## src/rtl/edge_evt_pkg.sv

```systemverilog
// Shared types and helpers for the edge-event scheduler.
package edge_evt_pkg;

  typedef enum logic {
    IDLE  = 1'b0,
    OFFER = 1'b1
  } fsm_state_t;

  // Width of an input index; a single-input build still needs one bit.
  function automatic int id_w(input int n);
    return (n > 1) ? $clog2(n) : 1;
  endfunction

endpackage

```

## src/rtl/edge_evt_chan.sv

```systemverilog
// One requester lane: edge detect, saturating pending-event counter and
// sticky overflow flag.
module edge_evt_chan #(
  parameter int RISING_EDGE = 1,
  parameter int CNT_W       = 4
) (
  input  logic clk,
  input  logic rst_n,
  input  logic en,
  input  logic lvl,
  input  logic dec,
  input  logic ovf_clr,
  output logic pend_nz,
  output logic ovf
);

  localparam logic [CNT_W-1:0] PEND_MAX = '1;

  logic             prev;
  logic [CNT_W-1:0] pend;
  logic             edge_det;
  logic             inc;
  logic             sat;
  logic             ovf_set;

  assign edge_det = (RISING_EDGE != 0) ? (lvl & ~prev) : (~lvl & prev);
  assign inc      = edge_det & en;
  assign sat      = (pend == PEND_MAX);
  // A decrement in the same cycle frees the slot, so a saturated edge is kept.
  assign ovf_set  = inc & sat & ~dec;
  assign pend_nz  = |pend;

  always_ff @(posedge clk) begin
    if (!rst_n) begin
      prev <= 1'b0;
      pend <= '0;
      ovf  <= 1'b0;
    end else begin
      prev <= lvl;
      if (inc && !dec && !sat)
        pend <= pend + CNT_W'(1);
      else if (dec && !inc)
        pend <= pend - CNT_W'(1);
      ovf <= ovf_set | (ovf & ~ovf_clr);
    end
  end

endmodule

```

## src/rtl/edge_evt_sched.sv

```systemverilog
// Edge-event scheduler: per-input pending counters drained one event at a
// time through a valid/ready port in round-robin order.
module edge_evt_sched
  import edge_evt_pkg::*;
#(
  parameter  int NUM_REQ     = 4,
  parameter  int RISING_EDGE = 1,
  parameter  int CNT_W       = 4,
  localparam int ID_W        = id_w(NUM_REQ)
) (
  input  logic               clk,
  input  logic               rst_n,
  input  logic               en,
  input  logic [NUM_REQ-1:0] lvl_i,
  output logic               evt_valid,
  output logic [ID_W-1:0]    evt_id,
  input  logic               evt_ready,
  output logic [NUM_REQ-1:0] ovf,
  input  logic               ovf_clr
);

  localparam logic [ID_W-1:0] LAST_ID = ID_W'(NUM_REQ - 1);

  fsm_state_t         state, state_nxt;
  logic [ID_W-1:0]    rr_ptr, rr_nxt;
  logic [ID_W-1:0]    evt_id_nxt;
  logic [ID_W-1:0]    pick_id;
  logic               pick_vld;
  logic [NUM_REQ-1:0] pend_nz;
  logic [NUM_REQ-1:0] dec;
  int                 rr_idx;

  for (genvar n = 0; n < NUM_REQ; n++) begin : g_chan
    edge_evt_chan #(
      .RISING_EDGE(RISING_EDGE),
      .CNT_W      (CNT_W)
    ) u_chan (
      .clk    (clk),
      .rst_n  (rst_n),
      .en     (en),
      .lvl    (lvl_i[n]),
      .dec    (dec[n]),
      .ovf_clr(ovf_clr),
      .pend_nz(pend_nz[n]),
      .ovf    (ovf[n])
    );
  end

  // Scan offsets high to low so the smallest offset from rr_ptr wins.
  always_comb begin
    pick_vld = 1'b0;
    pick_id  = '0;
    rr_idx   = 0;
    for (int i = NUM_REQ - 1; i >= 0; i--) begin
      rr_idx = int'(rr_ptr) + i;
      if (rr_idx >= NUM_REQ) rr_idx = rr_idx - NUM_REQ;
      if (pend_nz[ID_W'(rr_idx)]) begin
        pick_vld = 1'b1;
        pick_id  = ID_W'(rr_idx);
      end
    end
  end

  always_comb begin
    state_nxt  = state;
    evt_id_nxt = evt_id;
    rr_nxt     = rr_ptr;
    dec        = '0;
    case (state)
      IDLE: begin
        if (pick_vld) begin
          evt_id_nxt = pick_id;
          state_nxt  = OFFER;
        end
      end
      OFFER: begin
        if (evt_ready) begin
          dec[evt_id] = 1'b1;
          rr_nxt      = (evt_id == LAST_ID) ? '0 : evt_id + ID_W'(1);
          state_nxt   = IDLE;
        end
      end
      default: state_nxt = IDLE;
    endcase
  end

  always_ff @(posedge clk) begin
    if (!rst_n) begin
      state  <= IDLE;
      rr_ptr <= '0;
      evt_id <= '0;
    end else begin
      state  <= state_nxt;
      rr_ptr <= rr_nxt;
      evt_id <= evt_id_nxt;
    end
  end

  assign evt_valid = (state == OFFER);

endmodule

```

## config.mk

```make
export PLATFORM = ihp-sg13g2
export DESIGN_NAME = edge_evt_sched
export DESIGN_NICKNAME = d
export VERILOG_FILES = /design/src/rtl/edge_evt_pkg.sv /design/src/rtl/edge_evt_chan.sv /design/src/rtl/edge_evt_sched.sv
export SDC_FILE = /design/constraint.sdc
export NUM_CORES = 1
export LEC_CHECK = 0
export BUFFER_PORTS_ARGS = -buffer_cell sg13g2_buf_4
export CORE_MARGIN = 35
export CORE_UTILIZATION = 42
export DETAILED_ROUTE_END_ITERATION = 12
export HOLD_SLACK_MARGIN = 0.03
export PLACE_DENSITY = 0.65
export SLEW_MARGIN = 20
export SYNTH_ARGS = -nofsm -noshare
export SYNTH_HDL_FRONTEND = slang
export SYNTH_SLANG_ARGS = --single-unit
export TNS_END_PERCENT = 5
```

## constraint.sdc

```tcl
create_clock -name clk -period 2.83 [get_ports clk]
set_input_delay 0 -clock clk [delete_from_list [all_inputs] [get_ports clk]]
set_output_delay 0 -clock clk [all_outputs]
set_load 0.03 [all_outputs]
```

==> metrics.txt, run 1 <==
# TYPE chip_impl_metric gauge
chip_impl_metric{name="mappedNetlistArea",unit="um2"} 3290
chip_impl_metric{name="dp_hpwl",unit="um"} 4350
chip_impl_metric{name="max_slew.worst_pin.slew",unit="ps"} 295
chip_impl_metric{name="tap-cell-count",unit=""} 0
chip_impl_metric{name="cts_num_sinks",unit=""} 29
chip_impl_metric{name="design.final.nets",unit=""} 284
chip_impl_metric{name="fp.dieH",unit="um"} 158
chip_impl_metric{name="power.total",unit="uW"} 1050
chip_impl_metric{name="fin_crit_sh",unit=""} 0.425
chip_impl_metric{name="firstDrtPassIters",unit=""} 4
chip_impl_metric{name="grt_start_max_net_pins",unit=""} 9
chip_impl_metric{name="fp.dieW",unit="um"} 158
chip_impl_metric{name="synthesis.yosys.warnings",unit=""} 1
chip_impl_metric{name="crit_path_max_fanout",unit=""} 7
chip_impl_metric{name="number_of_setup_violations_in_the_final_report",unit=""} 0
chip_impl_metric{name="layout.cell_area.non_filler",unit="um2"} 3870
chip_impl_metric{name="cts_inserted_buffers",unit=""} 9
chip_impl_metric{name="worst-endpoint-arrival",unit="ps"} 1300
chip_impl_metric{name="placed_cell_area",unit="um2"} 3640
chip_impl_metric{name="first_global_vias",unit=""} 1556
chip_impl_info{name="ctsRootBufferMaster",value="sg13g2_buf_4"} 1
chip_impl_info{name="worstReg2RegStart",value="evt_id[1]"} 1
chip_impl_info{name="hold_removal_path_class",value="input pin to flip-flop"} 1
chip_impl_metric{name="pwr_density_cell",unit="nW/um2"} 272
chip_impl_metric{name="max_clock_freq",unit="MHz"} 832
chip_impl_metric{name="p_sw",unit="uW"} 240
chip_impl_metric{name="cp_data_required_time",unit="ps"} 2930
chip_impl_metric{name="io_buffers",unit=""} 15
chip_impl_metric{name="post_synth_inst_count",unit=""} 221
chip_impl_metric{name="power_frac_comb",unit=""} 0.191
chip_impl_metric{name="grt_pass1_wl",unit="um"} 9310
chip_impl_metric{name="die_footprint",unit="um2"} 25100
chip_impl_metric{name="fin_ws",unit="ps"} 1630
chip_impl_metric{name="routed-via-count",unit=""} 1598
chip_impl_metric{name="internal_power",unit="uW"} 813
chip_impl_metric{name="hold_depth",unit=""} 4
chip_impl_metric{name="layout-drive-gt1-share",unit=""} 0.105
chip_impl_metric{name="post-route-util",unit=""} 0.527
chip_impl_metric{name="max_cap_violations",unit=""} 0
chip_impl_info{name="tritoncts",value="done"} 1
chip_impl_metric{name="metal4_wirelength",unit="um"} 109
chip_impl_metric{name="metal3_wirelength",unit="um"} 2560
chip_impl_info{name="routed.top_layer",value="Metal4"} 1
chip_impl_metric{name="power_frac_clock",unit=""} 0.210
chip_impl_metric{name="clk_latency",unit="ps"} 220
chip_impl_metric{name="post-place-ws",unit="ps"} 1640
chip_impl_metric{name="report.final.hold_viol_count",unit=""} 0
chip_impl_metric{name="globalRouteOverflowTotal",unit=""} 0
chip_impl_metric{name="yosys_register_bits",unit=""} 29
chip_impl_info{name="timing_worst_setup_path_type",value="flip-flop to flip-flop"} 1
chip_impl_metric{name="layout_min_cycle_time",unit="ps"} 1200
chip_impl_metric{name="ant_nets",unit=""} 0
chip_impl_metric{name="p_leak",unit="uW"} 0.231
chip_impl_info{name="crit_path_start_kind",value="flip-flop"} 1
chip_impl_metric{name="core_area",unit="um2"} 7340
chip_impl_metric{name="grt.total_usage",unit=""} 0.0319
chip_impl_metric{name="postSynthAreaPerCell",unit="um2"} 14.9
chip_impl_metric{name="part_of_the_yosys_area_used_for_sequential_elements",unit=""} 0.432
chip_impl_metric{name="ff2ff_path_depth",unit=""} 5
chip_impl_metric{name="max-slew-margin-rel",unit=""} 0.882
chip_impl_metric{name="setup-tns-final",unit="ps"} 0
chip_impl_metric{name="drtIter0Drc",unit=""} 68
chip_impl_metric{name="gp_routability_congestion",unit=""} 0.486
chip_impl_metric{name="antenna_found_initial",unit=""} 0
chip_impl_info{name="rsz0062_at_grt",value="false"} 1
chip_impl_metric{name="remaining_drc_errors",unit=""} 0
chip_impl_metric{name="ys_types",unit=""} 34
chip_impl_metric{name="area_delta_synth_final",unit="%"} 17.8
chip_impl_metric{name="cts.reportedPaths.clkPinSlew",unit="ps"} 40
chip_impl_metric{name="clockBufferDepth",unit=""} 2
chip_impl_info{name="worst_hold_startpoint",value="ovf_clr"} 1
chip_impl_metric{name="vias_per_cell",unit=""} 5.79
chip_impl_metric{name="finalMaxSlewViolations",unit=""} 0
chip_impl_metric{name="num_rows",unit=""} 22
chip_impl_metric{name="power.share.switching",unit=""} 0.228
chip_impl_metric{name="share_seq_of_total_power",unit=""} 0.599
chip_impl_metric{name="initial_utilization",unit=""} 0.447
chip_impl_metric{name="avgRoutedWirePerCell",unit="um"} 21.1
chip_impl_metric{name="num-fill-cells",unit=""} 436
chip_impl_metric{name="irDropWorstVdd",unit="uV"} 1850
chip_impl_metric{name="cts_htree_levels",unit=""} 3
chip_impl_info{name="critPathLaunch",value="evt_id[1]"} 1
chip_impl_metric{name="pins_over_their_fanout_limit",unit=""} 0
chip_impl_metric{name="postRouteWirelength",unit="um"} 5830
chip_impl_info{name="worstSetupEndpointType",value="flip-flop"} 1
chip_impl_metric{name="ioPinCount",unit=""} 16
chip_impl_metric{name="antennaDiodeCount",unit=""} 0
chip_impl_metric{name="metal2_length",unit="um"} 3160
chip_impl_metric{name="clock_skew",unit="ps"} 4.93
chip_impl_info{name="status",value="completed"} 1
## routing by layer
layer / track usage / vias to the layer above
Metal3: 0.0510 / 20
Metal5: 0 / -
Metal4: 0.000342 / 0
Metal1: - / 885
Metal2: 0.0792 / 693
## placed cells by master (no fill, tap or decap), types with 2 or more instances in the layout
| cell | netlist | layout |
|---|---|---|
| sg13g2_nand4_1 | 4 | 4 |
| sg13g2_o21ai_1 | 11 | 11 |
| sg13g2_and2_1 | 11 | 11 |
| sg13g2_xor2_1 | 2 | 2 |
| sg13g2_dfrbpq_1 | 29 | 29 |
| sg13g2_and4_1 | 5 | 5 |
| sg13g2_nand3_1 | 6 | 6 |
| sg13g2_mux2_1 | 4 | 4 |
| sg13g2_nor4_1 | 5 | 5 |
| sg13g2_tiehi | 1 | 29 |
| sg13g2_or3_1 | 2 | 2 |
| sg13g2_nand3b_1 | 4 | 4 |
| sg13g2_buf_4 | 1 | 24 |
| sg13g2_a21oi_1 | 21 | 21 |
| sg13g2_inv_1 | 17 | 20 |
| sg13g2_nor3_1 | 12 | 12 |
| sg13g2_a221oi_1 | 3 | 3 |
| sg13g2_dlygate4sd3_1 | 0 | 5 |
| sg13g2_nor2_1 | 23 | 23 |
| sg13g2_nand2_1 | 14 | 14 |
| sg13g2_nand2b_1 | 2 | 2 |
| sg13g2_and3_1 | 6 | 6 |
| sg13g2_xnor2_1 | 2 | 2 |
| sg13g2_nor4_2 | 2 | 2 |
| sg13g2_a22oi_1 | 10 | 10 |
| sg13g2_nor2b_1 | 2 | 2 |
| sg13g2_or4_1 | 3 | 3 |
| sg13g2_buf_1 | 9 | 8 |
| sg13g2_a21o_1 | 3 | 3 |
## what timing repair did
item,4_1_cts,5_1_grt
endpoints found under the hold margin,6,0
setup buffers,0,0
hold buffers,5,0
endpoints found under the setup margin,0,0
resized for setup,0,0
## final cells by class
type	instances	area [um2]	share of cell area
Clock buffer	9	131	0.0337
Clock inverter	3	16.3	0.00422
Inverter	17	92.5	0.0239
Multi-Input combinational cell	161	1640	0.425
Sequential cell	29	1420	0.367
Tie cell	29	210	0.0544
Timing Repair Buffer	28	357	0.0923
## metrics by stage
stage / hold WS, ps / cells
after floorplan: 86.5 / 249
after global placement: 155 / 259
after detailed placement: 156 / 259
after CTS: 59.4 / 276
after global routing: 59.8 / 276
final: 67.5 / 276
## power by group through the flow
stage / clock network (uW) / logic [uW] / registers [uW]
after floorplan: 0 / 140 / 641
after CTS: 230 / 201 / 631
final: 221 / 201 / 631
after detailed placement: 0 / 196 / 637
after global routing: 247 / 222 / 635
after global placement: 0 / 195 / 637
## critical path, stage by stage (launching register included)
cell             delay (ps)
sg13g2_dfrbpq_1         260
sg13g2_and3_1           200
sg13g2_nand3_1          220
sg13g2_nor2_1           130
sg13g2_or3_1            110
sg13g2_and4_1           160
## kinds of logic (layout without fill, tap and decap cells)
| group | Yosys count | after routing | share of synthesized area |
|---|---|---|---|
| simple gates | 105 | 105 | 0.314 |
| mux | 4 | 4 | 0.0221 |
| xor+xnor | 4 | 4 | 0.0177 |
| flops | 29 | 29 | 0.432 |
| other cells | 1 | 29 | 0.00221 |
| compound gates | 48 | 48 | 0.146 |
| buf+inv | 30 | 57 | 0.0652 |
## registers in the layout (all words and copies together) (netlist names)
| name | cells |
|---|---|
| g_chan.u_chan.prev | 4 |
| rr_ptr | 2 |
| evt_id | 2 |
| g_chan.u_chan.ovf | 4 |
| evt_valid | 1 |
| g_chan.u_chan.pend | 16 |
## cells in the mapped netlist
master / count / area share
sg13g2_xnor2_1: 2 / 0.0088
sg13g2_buf_8: 1 / 0.0072
sg13g2_buf_2: 2 / 0.0055
sg13g2_dfrbpq_1: 29 / 0.43
sg13g2_nor3_1: 12 / 0.033
sg13g2_and2_1: 11 / 0.030
sg13g2_or2_1: 1 / 0.0028
sg13g2_a22oi_1: 10 / 0.033
sg13g2_and4_1: 5 / 0.022
sg13g2_nand3_1: 6 / 0.017
sg13g2_buf_4: 1 / 0.0044
sg13g2_nand2b_2: 1 / 0.0044
sg13g2_tiehi: 1 / 0.0022
sg13g2_nor4_1: 5 / 0.017
sg13g2_or3_2: 1 / 0.0044
sg13g2_a21o_1: 3 / 0.012
sg13g2_nand4_1: 4 / 0.013
sg13g2_nor4_2: 2 / 0.013
sg13g2_a221oi_1: 3 / 0.013
sg13g2_o21ai_1: 11 / 0.030
sg13g2_or3_1: 2 / 0.0077
sg13g2_nor2_1: 23 / 0.051
sg13g2_nor2b_1: 2 / 0.0055
sg13g2_nand2b_1: 2 / 0.0055
sg13g2_inv_1: 17 / 0.028
sg13g2_mux2_1: 4 / 0.022
sg13g2_buf_1: 9 / 0.020
sg13g2_nand2_1: 14 / 0.031
sg13g2_xor2_1: 2 / 0.0088
sg13g2_nor3_2: 1 / 0.0050
sg13g2_and3_1: 6 / 0.023
sg13g2_nand3b_1: 4 / 0.015
sg13g2_a21oi_1: 21 / 0.058
sg13g2_or4_1: 3 / 0.013
## worst paths after layout
kind,end,slack (ps)
setup / recovery,g_chan[2].u_chan.pend[1],1630
hold / removal,g_chan[2].u_chan.ovf,70
setup reg to reg,g_chan[2].u_chan.pend[1],1630
hold reg to reg,g_chan[2].u_chan.ovf,310
Note: power is estimated with default switching activity, not from simulation.
==> run 2, diff against run 1 <==
clock period = 1.23 ns   (was 2.83 ns; I/O delays follow)
==> run 2 against run 1 <==
- worst hold slack is essentially flat
- final cell count grew 4.7%
- global-route usage grew 0.072 points
- clock-buffer cell count is the same
==> metrics.txt, run 2 (same netlist as run 1, synthesis figures left out) <==
# TYPE chip_impl_metric gauge
chip_impl_info{name="status",value="completed"} 1
chip_impl_metric{name="layout.cell_area.non_filler",unit="um2"} 3990
chip_impl_metric{name="grt_pass1_wl",unit="um"} 9590
chip_impl_metric{name="first_global_vias",unit=""} 1639
chip_impl_metric{name="avgRoutedWirePerCell",unit="um"} 21.0
chip_impl_info{name="max_flop_register",value="g_chan.u_chan.pend"} 1
chip_impl_metric{name="p_leak",unit="uW"} 0.226
chip_impl_metric{name="cts.reportedPaths.clkPinSlew",unit="ps"} 40
chip_impl_metric{name="core_area",unit="um2"} 7340
chip_impl_metric{name="layout-drive-gt1-share",unit=""} 0.111
chip_impl_metric{name="pins_over_their_fanout_limit",unit=""} 0
chip_impl_metric{name="drtIter0Drc",unit=""} 100
chip_impl_metric{name="clock_skew",unit="ps"} 5.08
chip_impl_metric{name="number_of_setup_violations_in_the_final_report",unit=""} 0
chip_impl_metric{name="regArea",unit="um2"} 1420
chip_impl_metric{name="num_rows",unit=""} 22
chip_impl_metric{name="area_delta_synth_final",unit="%"} 21.3
chip_impl_metric{name="metal2_length",unit="um"} 3260
chip_impl_metric{name="fp.dieH",unit="um"} 158
chip_impl_metric{name="setup-tns-final",unit="ps"} 0
chip_impl_metric{name="cts_inserted_buffers",unit=""} 9
chip_impl_metric{name="cp_data_required_time",unit="ps"} 1310
chip_impl_metric{name="globalRouteOverflowTotal",unit=""} 0
chip_impl_metric{name="max-slew-margin-rel",unit=""} 0.892
chip_impl_info{name="tritoncts",value="done"} 1
chip_impl_metric{name="initial_utilization",unit=""} 0.447
chip_impl_metric{name="max_clock_freq",unit="MHz"} 859
chip_impl_metric{name="postRouteWirelength",unit="um"} 6060
chip_impl_info{name="worstSetupEndpointType",value="flip-flop"} 1
chip_impl_metric{name="report.final.hold_viol_count",unit=""} 0
chip_impl_info{name="top_regs",value="g_chan.u_chan.pend: 16 flops, g_chan.u_chan.ovf: 4 flops, g_chan.u_chan.prev: 4 flops"} 1
chip_impl_metric{name="die_footprint",unit="um2"} 25100
chip_impl_info{name="layout_common_cells",value="sg13g2_dfrbpq_1 (29), sg13g2_tiehi (29), sg13g2_buf_4 (24), sg13g2_nor2_1 (23), sg13g2_a21oi_1 (21)"} 1
chip_impl_metric{name="design.final.nets",unit=""} 297
chip_impl_metric{name="clk_latency",unit="ps"} 220
chip_impl_metric{name="cts_htree_levels",unit=""} 3
chip_impl_metric{name="fin_cells",unit=""} 289
chip_impl_metric{name="antenna_found_initial",unit=""} 0
chip_impl_metric{name="irDropWorstVdd",unit="uV"} 3530
chip_impl_metric{name="fp.dieW",unit="um"} 158
chip_impl_metric{name="post-route-util",unit=""} 0.543
chip_impl_metric{name="postCtsSetupBuffers",unit=""} 0
chip_impl_metric{name="grt_start_max_net_pins",unit=""} 9
chip_impl_metric{name="ant_nets",unit=""} 0
chip_impl_info{name="hold_removal_path_class",value="input pin to flip-flop"} 1
chip_impl_metric{name="vias_per_cell",unit=""} 5.77
chip_impl_metric{name="pwr_density_cell",unit="nW/um2"} 619
chip_impl_metric{name="tap-cell-count",unit=""} 0
chip_impl_metric{name="fin_crit_sh",unit=""} 0.946
chip_impl_metric{name="metal4_wirelength",unit="um"} 114
chip_impl_metric{name="placed_cell_area",unit="um2"} 3740
chip_impl_metric{name="grt.total_usage",unit=""} 0.0326
chip_impl_metric{name="routed-via-count",unit=""} 1667
chip_impl_metric{name="max_cap_violations",unit=""} 0
chip_impl_metric{name="io_buffers",unit=""} 15
chip_impl_metric{name="placed_cells",unit=""} 272
chip_impl_metric{name="layout_min_cycle_time",unit="ps"} 1160
chip_impl_metric{name="firstDrtPassIters",unit=""} 4
chip_impl_metric{name="power.total",unit="uW"} 2470
chip_impl_metric{name="cts_num_sinks",unit=""} 29
chip_impl_metric{name="num-fill-cells",unit=""} 429
chip_impl_metric{name="gp_routability_congestion",unit=""} 0.486
chip_impl_info{name="ctsRootBufferMaster",value="sg13g2_buf_4"} 1
chip_impl_info{name="rsz0062_at_grt",value="false"} 1
chip_impl_metric{name="finalMaxSlewViolations",unit=""} 0
chip_impl_metric{name="metal3_wirelength",unit="um"} 2680
chip_impl_info{name="timing_worst_setup_path_type",value="flip-flop to flip-flop"} 1
chip_impl_metric{name="max_slew.worst_pin.slew",unit="ps"} 270
chip_impl_metric{name="antennaDiodeCount",unit=""} 0
chip_impl_metric{name="dp_hpwl",unit="um"} 4670
chip_impl_metric{name="remaining_drc_errors",unit=""} 0
chip_impl_info{name="routed.top_layer",value="Metal5"} 1
chip_impl_metric{name="clockBufferDepth",unit=""} 2
chip_impl_info{name="crit_path_start_kind",value="flip-flop"} 1
chip_impl_metric{name="crit_path_max_fanout",unit=""} 7
chip_impl_metric{name="flip_flop_count_of_the_largest_register_all_copies_and_words_added",unit=""} 16
chip_impl_metric{name="multi_input_area",unit="um2"} 1660
chip_impl_metric{name="ioPinCount",unit=""} 16
chip_impl_metric{name="worst-endpoint-arrival",unit="ps"} 1240
-- run 2: cell count changes in the layout (fill, tap and decap cells not counted) --
cell,delta
sg13g2_nor3_1,-1
sg13g2_nor4_2,+1
sg13g2_nor4_1,-1
sg13g2_buf_1,+12
sg13g2_buf_2,+1
sg13g2_nor3_2,+1
-- run 2: path summary, 6_finish.rpt --
kind / cells past startpoint / end / slack, ps / startpoint
max: 5 / g_chan[0].u_chan.pend[2] / 70 / evt_valid
min reg2reg: 2 / g_chan[2].u_chan.ovf / 310 / g_chan[2].u_chan.ovf
max reg2reg: 5 / g_chan[0].u_chan.pend[2] / 70 / evt_valid
min: 3 / evt_valid / 70 / evt_ready
-- run 2: per-layer routing --
layer | vias to the layer above | GRT usage
Metal5 | - | 0
Metal4 | 2 | 0
Metal3 | 31 | 0.0544
Metal2 | 722 | 0.0785
Metal1 | 912 | -
-- run 2: cell type report --
type                            instances  share of cell area
Clock buffer                            9              0.0328
Tie cell                               29              0.0528
Sequential cell                        29               0.356
Clock inverter                          3             0.00410
Inverter                               17              0.0232
Timing Repair Buffer                   41               0.114
Multi-Input combinational cell        161               0.417
-- run 2: power by group --
| group | switching [uW] | internal [uW] |
|---|---|---|
| logic | 281 | 231 |
| registers | 52.9 | 1390 |
| clock network | 243 | 274 |
-- run 2: through the flow --
stage               hold WS, ps  worst slack [ps]
finish                     67.5              65.8
global route               60.5             0.263
CTS                        57.1              79.7
detailed placement          156              99.2
global placement            155              93.5
floorplan                  86.5              63.0
-- run 2: repair_timing --
action                                 4_1_cts  5_1_grt
hold buffers                                 5        0
resized for setup                            0        2
setup endpoints to repair                    0        3
endpoints found under the hold margin        7        0
-- run 2: worst max-delay path: stages (launching register included) --
cell,delay (ps)
sg13g2_dfrbpq_1,240
sg13g2_and2_1,150
sg13g2_and4_1,260
sg13g2_nor2b_1,150
sg13g2_a21oi_1,50
sg13g2_a221oi_1,160
==> run 3, diff against run 2 <==
GPL_TIMING_DRIVEN = 0   (was not set)
SYNTH_HIERARCHICAL = 1   (was not set)
==> run 3 against run 2 <==
- design area increased by 3.4%
- clock-buffer cell count unchanged
- die area is 0.28% higher
- global-route usage down 0.12 points
- flip-flop and latch count is the same
- via count down 0.42%
- setup slack worse by 20 ps
- sequential share of layout area down 1.1 points
- critical path type unchanged
- critical endpoint is now g_chan[2].u_chan/pend[2]
- largest power group unchanged
==> metrics.txt, run 3 <==
# TYPE chip_impl_metric gauge
chip_impl_info{name="status",value="completed"} 1
chip_impl_info{name="reg2reg_to",value="g_chan[2].u_chan/pend[2]"} 1
chip_impl_metric{name="worst-endpoint-arrival",unit="ps"} 1290
chip_impl_metric{name="max-slew-margin-rel",unit=""} 0.918
chip_impl_metric{name="die_footprint",unit="um2"} 25200
chip_impl_info{name="worst_hold_startpoint",value="ovf_clr"} 1
chip_impl_metric{name="report.final.hold_viol_count",unit=""} 0
chip_impl_metric{name="layout-drive-gt1-share",unit=""} 0.177
chip_impl_metric{name="layout_min_cycle_time",unit="ps"} 1180
chip_impl_metric{name="antenna_found_initial",unit=""} 0
chip_impl_metric{name="firstDrtPassIters",unit=""} 4
chip_impl_metric{name="ant_nets",unit=""} 0
chip_impl_info{name="mostFrequentLayoutCell",value="sg13g2_buf_4"} 1
chip_impl_info{name="synthTopCellsByArea",value="sg13g2_dfrbpq_1 (43%), sg13g2_nor2_1 (5.7%), sg13g2_nor3_1 (5.5%), sg13g2_a21oi_1 (4.7%), sg13g2_inv_1 (3.5%)"} 1
chip_impl_info{name="critical-path-slowest-cell",value="sg13g2_dfrbpq_2"} 1
chip_impl_metric{name="cp_data_required_time",unit="ps"} 1330
chip_impl_metric{name="fp.dieW",unit="um"} 159
chip_impl_info{name="timing_worst_setup_path_type",value="flip-flop to flip-flop"} 1
chip_impl_metric{name="pins_over_their_fanout_limit",unit=""} 0
chip_impl_info{name="rsz0062_at_grt",value="true"} 1
chip_impl_metric{name="post_synth_inst_count",unit=""} 221
chip_impl_metric{name="antennaDiodeCount",unit=""} 0
chip_impl_metric{name="grt_start_max_net_pins",unit=""} 9
chip_impl_metric{name="max_slew.worst_pin.slew",unit="ps"} 206
chip_impl_metric{name="area_delta_synth_final",unit="%"} 24.8
chip_impl_metric{name="mappedNetlistArea",unit="um2"} 3300
chip_impl_metric{name="metal4_wirelength",unit="um"} 76
chip_impl_info{name="crit_family",value="simple AND/OR/NAND/NOR gates"} 1
chip_impl_metric{name="routed-via-count",unit=""} 1660
chip_impl_info{name="worstSetupEndpointType",value="flip-flop"} 1
chip_impl_metric{name="vias_per_cell",unit=""} 5.65
chip_impl_metric{name="core_area",unit="um2"} 7340
chip_impl_metric{name="num_rows",unit=""} 22
chip_impl_info{name="hold_removal_path_class",value="input pin to flip-flop"} 1
chip_impl_info{name="timing.critical_path.mode_cell",value="sg13g2_nor2b_1"} 1
chip_impl_metric{name="finalMaxSlewViolations",unit=""} 0
chip_impl_metric{name="fin_crit_sh",unit=""} 0.963
chip_impl_metric{name="remaining_drc_errors",unit=""} 0
chip_impl_info{name="worstReg2RegStart",value="evt_valid"} 1
chip_impl_metric{name="max_cap_violations",unit=""} 0
chip_impl_metric{name="postRouteWirelength",unit="um"} 5820
chip_impl_info{name="ctsRootBufferMaster",value="sg13g2_buf_4"} 1
chip_impl_metric{name="clk_latency",unit="ps"} 220
chip_impl_metric{name="dp_hpwl",unit="um"} 4410
chip_impl_metric{name="part_of_the_yosys_area_used_for_sequential_elements",unit=""} 0.430
chip_impl_metric{name="cts_htree_levels",unit=""} 3
chip_impl_metric{name="drtIter0Drc",unit=""} 94
chip_impl_info{name="layout_common_cells",value="sg13g2_buf_4 (30), sg13g2_tiehi (29), sg13g2_dfrbpq_1 (27), sg13g2_nor2_1 (26), sg13g2_inv_1 (24)"} 1
chip_impl_info{name="commonest_cells_in_the_netlist",value="sg13g2_dfrbpq_1 (29), sg13g2_nor2_1 (26), sg13g2_inv_1 (21)"} 1
chip_impl_metric{name="synth_top_area_share",unit=""} 0.430
chip_impl_info{name="synth_most_common_cell",value="sg13g2_dfrbpq_1"} 1
chip_impl_metric{name="p_leak",unit="uW"} 0.219
chip_impl_metric{name="num-fill-cells",unit=""} 424
chip_impl_metric{name="design.final.nets",unit=""} 302
chip_impl_metric{name="metal3_wirelength",unit="um"} 2800
chip_impl_metric{name="cts_num_sinks",unit=""} 29
chip_impl_metric{name="critPathBufInv",unit=""} 2
chip_impl_metric{name="globalRouteOverflowTotal",unit=""} 0
chip_impl_info{name="cp_cell_sequence",value="nand2_2, buf_4, nor3_2, buf_8, nor2b_1, and3_1, a221oi_1, nor2b_1"} 1
chip_impl_info{name="crit_path_start_kind",value="flip-flop"} 1
chip_impl_metric{name="post-place-ws",unit="ps"} -160
chip_impl_info{name="ys.flop_type",value="sg13g2_dfrbpq_1"} 1
chip_impl_metric{name="max_stage_delay",unit="ps"} 210
chip_impl_metric{name="grt_pass1_wl",unit="um"} 9240
chip_impl_info{name="min_delay_endpoint",value="g_chan[3].u_chan/ovf"} 1
chip_impl_metric{name="cts.reportedPaths.clkPinSlew",unit="ps"} 40
chip_impl_metric{name="flip_flop_count_of_the_largest_register_all_copies_and_words_added",unit=""} 16
chip_impl_metric{name="gp_routability_congestion",unit=""} 0.509
chip_impl_metric{name="initial_utilization",unit=""} 0.450
chip_impl_metric{name="hold_depth",unit=""} 4
chip_impl_info{name="tritoncts",value="done"} 1
chip_impl_metric{name="ioPinCount",unit=""} 16
chip_impl_info{name="top_regs",value="g_chan.u_chan/pend: 16 flops, g_chan.u_chan/ovf: 4 flops, g_chan.u_chan/prev: 4 flops"} 1
chip_impl_metric{name="grt.total_usage",unit=""} 0.0314
chip_impl_metric{name="number_of_setup_violations_in_the_final_report",unit=""} 0
chip_impl_metric{name="io_buffers",unit=""} 15
chip_impl_metric{name="irDropWorstVdd",unit="uV"} 3440
chip_impl_metric{name="avgRoutedWirePerCell",unit="um"} 19.8
chip_impl_metric{name="setup-tns-final",unit="ps"} 0
chip_impl_info{name="critPathLaunch",value="evt_valid"} 1
chip_impl_metric{name="yosys_register_bits",unit=""} 29
chip_impl_info{name="max_flop_register",value="g_chan.u_chan/pend"} 1
chip_impl_metric{name="cts_inserted_buffers",unit=""} 9
chip_impl_metric{name="ff2ff_path_depth",unit=""} 8
chip_impl_metric{name="postSynthAreaPerCell",unit="um2"} 14.9
chip_impl_metric{name="clock_skew",unit="ps"} 5.99
chip_impl_metric{name="fp.dieH",unit="um"} 159
chip_impl_metric{name="crit_path_max_fanout",unit=""} 8
chip_impl_metric{name="flop2flop_setup_slack",unit="ps"} 50
chip_impl_metric{name="max_clock_freq",unit="MHz"} 844
chip_impl_metric{name="ys_types",unit=""} 28
chip_impl_metric{name="metal2_length",unit="um"} 2940
chip_impl_metric{name="first_global_vias",unit=""} 1632
chip_impl_info{name="synthDominantAreaCellType",value="sg13g2_dfrbpq_1"} 1
chip_impl_metric{name="pwr_density_cell",unit="nW/um2"} 586
chip_impl_metric{name="tap-cell-count",unit=""} 0
chip_impl_metric{name="fin_ws",unit="ps"} 45.6
chip_impl_metric{name="synthesis.yosys.warnings",unit=""} 7
chip_impl_metric{name="clockBufferDepth",unit=""} 2
-- run 3: kinds of logic after synthesis --
kind of cell / count (synthesis) / share of synthesized area
compound gates: 36 / 0.109
flops: 29 / 0.430
other cells: 5 / 0.0110
simple gates: 121 / 0.371
mux: 4 / 0.0220
xor+xnor: 1 / 0.00440
buf+inv: 25 / 0.0522
-- run 3: per-stage QoR --
stage	total power [uW]	hold WS (ps)	cell area (um2)	cells	utilization
global placement	1840	156	3690	260	0.503
global route	2530	43.3	4120	294	0.561
floorplan	1730	86.5	3480	245	-
detailed placement	1860	158	3770	271	0.514
finish	2420	49.8	4120	294	0.561
CTS	2400	35.9	4060	291	0.553
-- run 3: repair_timing --
action	in CTS	in global routing
setup buffers	4	3
gates resized for setup	9	5
pin swaps	0	3
endpoints found under the hold margin	4	0
hold buffers	4	0
setup endpoints to repair	12	14
gates cloned	0	0
-- run 3: cell type report --
cell class | count | area, um2 | area share
multi-input combinational | 162 | 1700 | 0.413
sequential | 29 | 1420 | 0.346
clock buffer | 9 | 131 | 0.0317
inverter | 21 | 114 | 0.0277
timing repair buffer | 37 | 466 | 0.113
clock inverter | 3 | 16.3 | 0.00396
buffer | 4 | 58.1 | 0.0141
tie | 29 | 210 | 0.0511
-- run 3: per-layer routing --
layer / track usage / part of all wire / up-vias
Metal3: 0.0573 / 0.48 / 17
Metal4: 0 / 0.013 / 0
Metal5: 0 / 0 / -
Metal1: - / - / 917
Metal2: 0.0695 / 0.51 / 726
-- run 3: worst max path at each step --
stage	slack [ps]	cells after the start	end
detailed placement	-160	8	g_chan[2].u_chan/pend[2]
global route	-30	7	evt_id[1]
CTS	-20	8	g_chan[2].u_chan/pend[2]
finish	50	8	g_chan[2].u_chan/pend[2]
floorplan	-110	6	g_chan[0].u_chan/pend[2]
global placement	-220	6	g_chan[1].u_chan/pend[2]
-- run 3: worst reg2reg max path: stages (launching register included) --
cell and delay, ps:
sg13g2_dfrbpq_2 210, sg13g2_nand2_2 60, sg13g2_buf_4 110, sg13g2_nor3_2 140, sg13g2_buf_8 120, sg13g2_nor2b_1 120, sg13g2_and3_1 150, sg13g2_a221oi_1 70
sg13g2_nor2b_1 90
-- run 3: power breakdown --
group	switching [uW]	total [uW]	internal, uW
clock	236	510	274
sequential	62.3	1440	1380
combinational	234	463	229
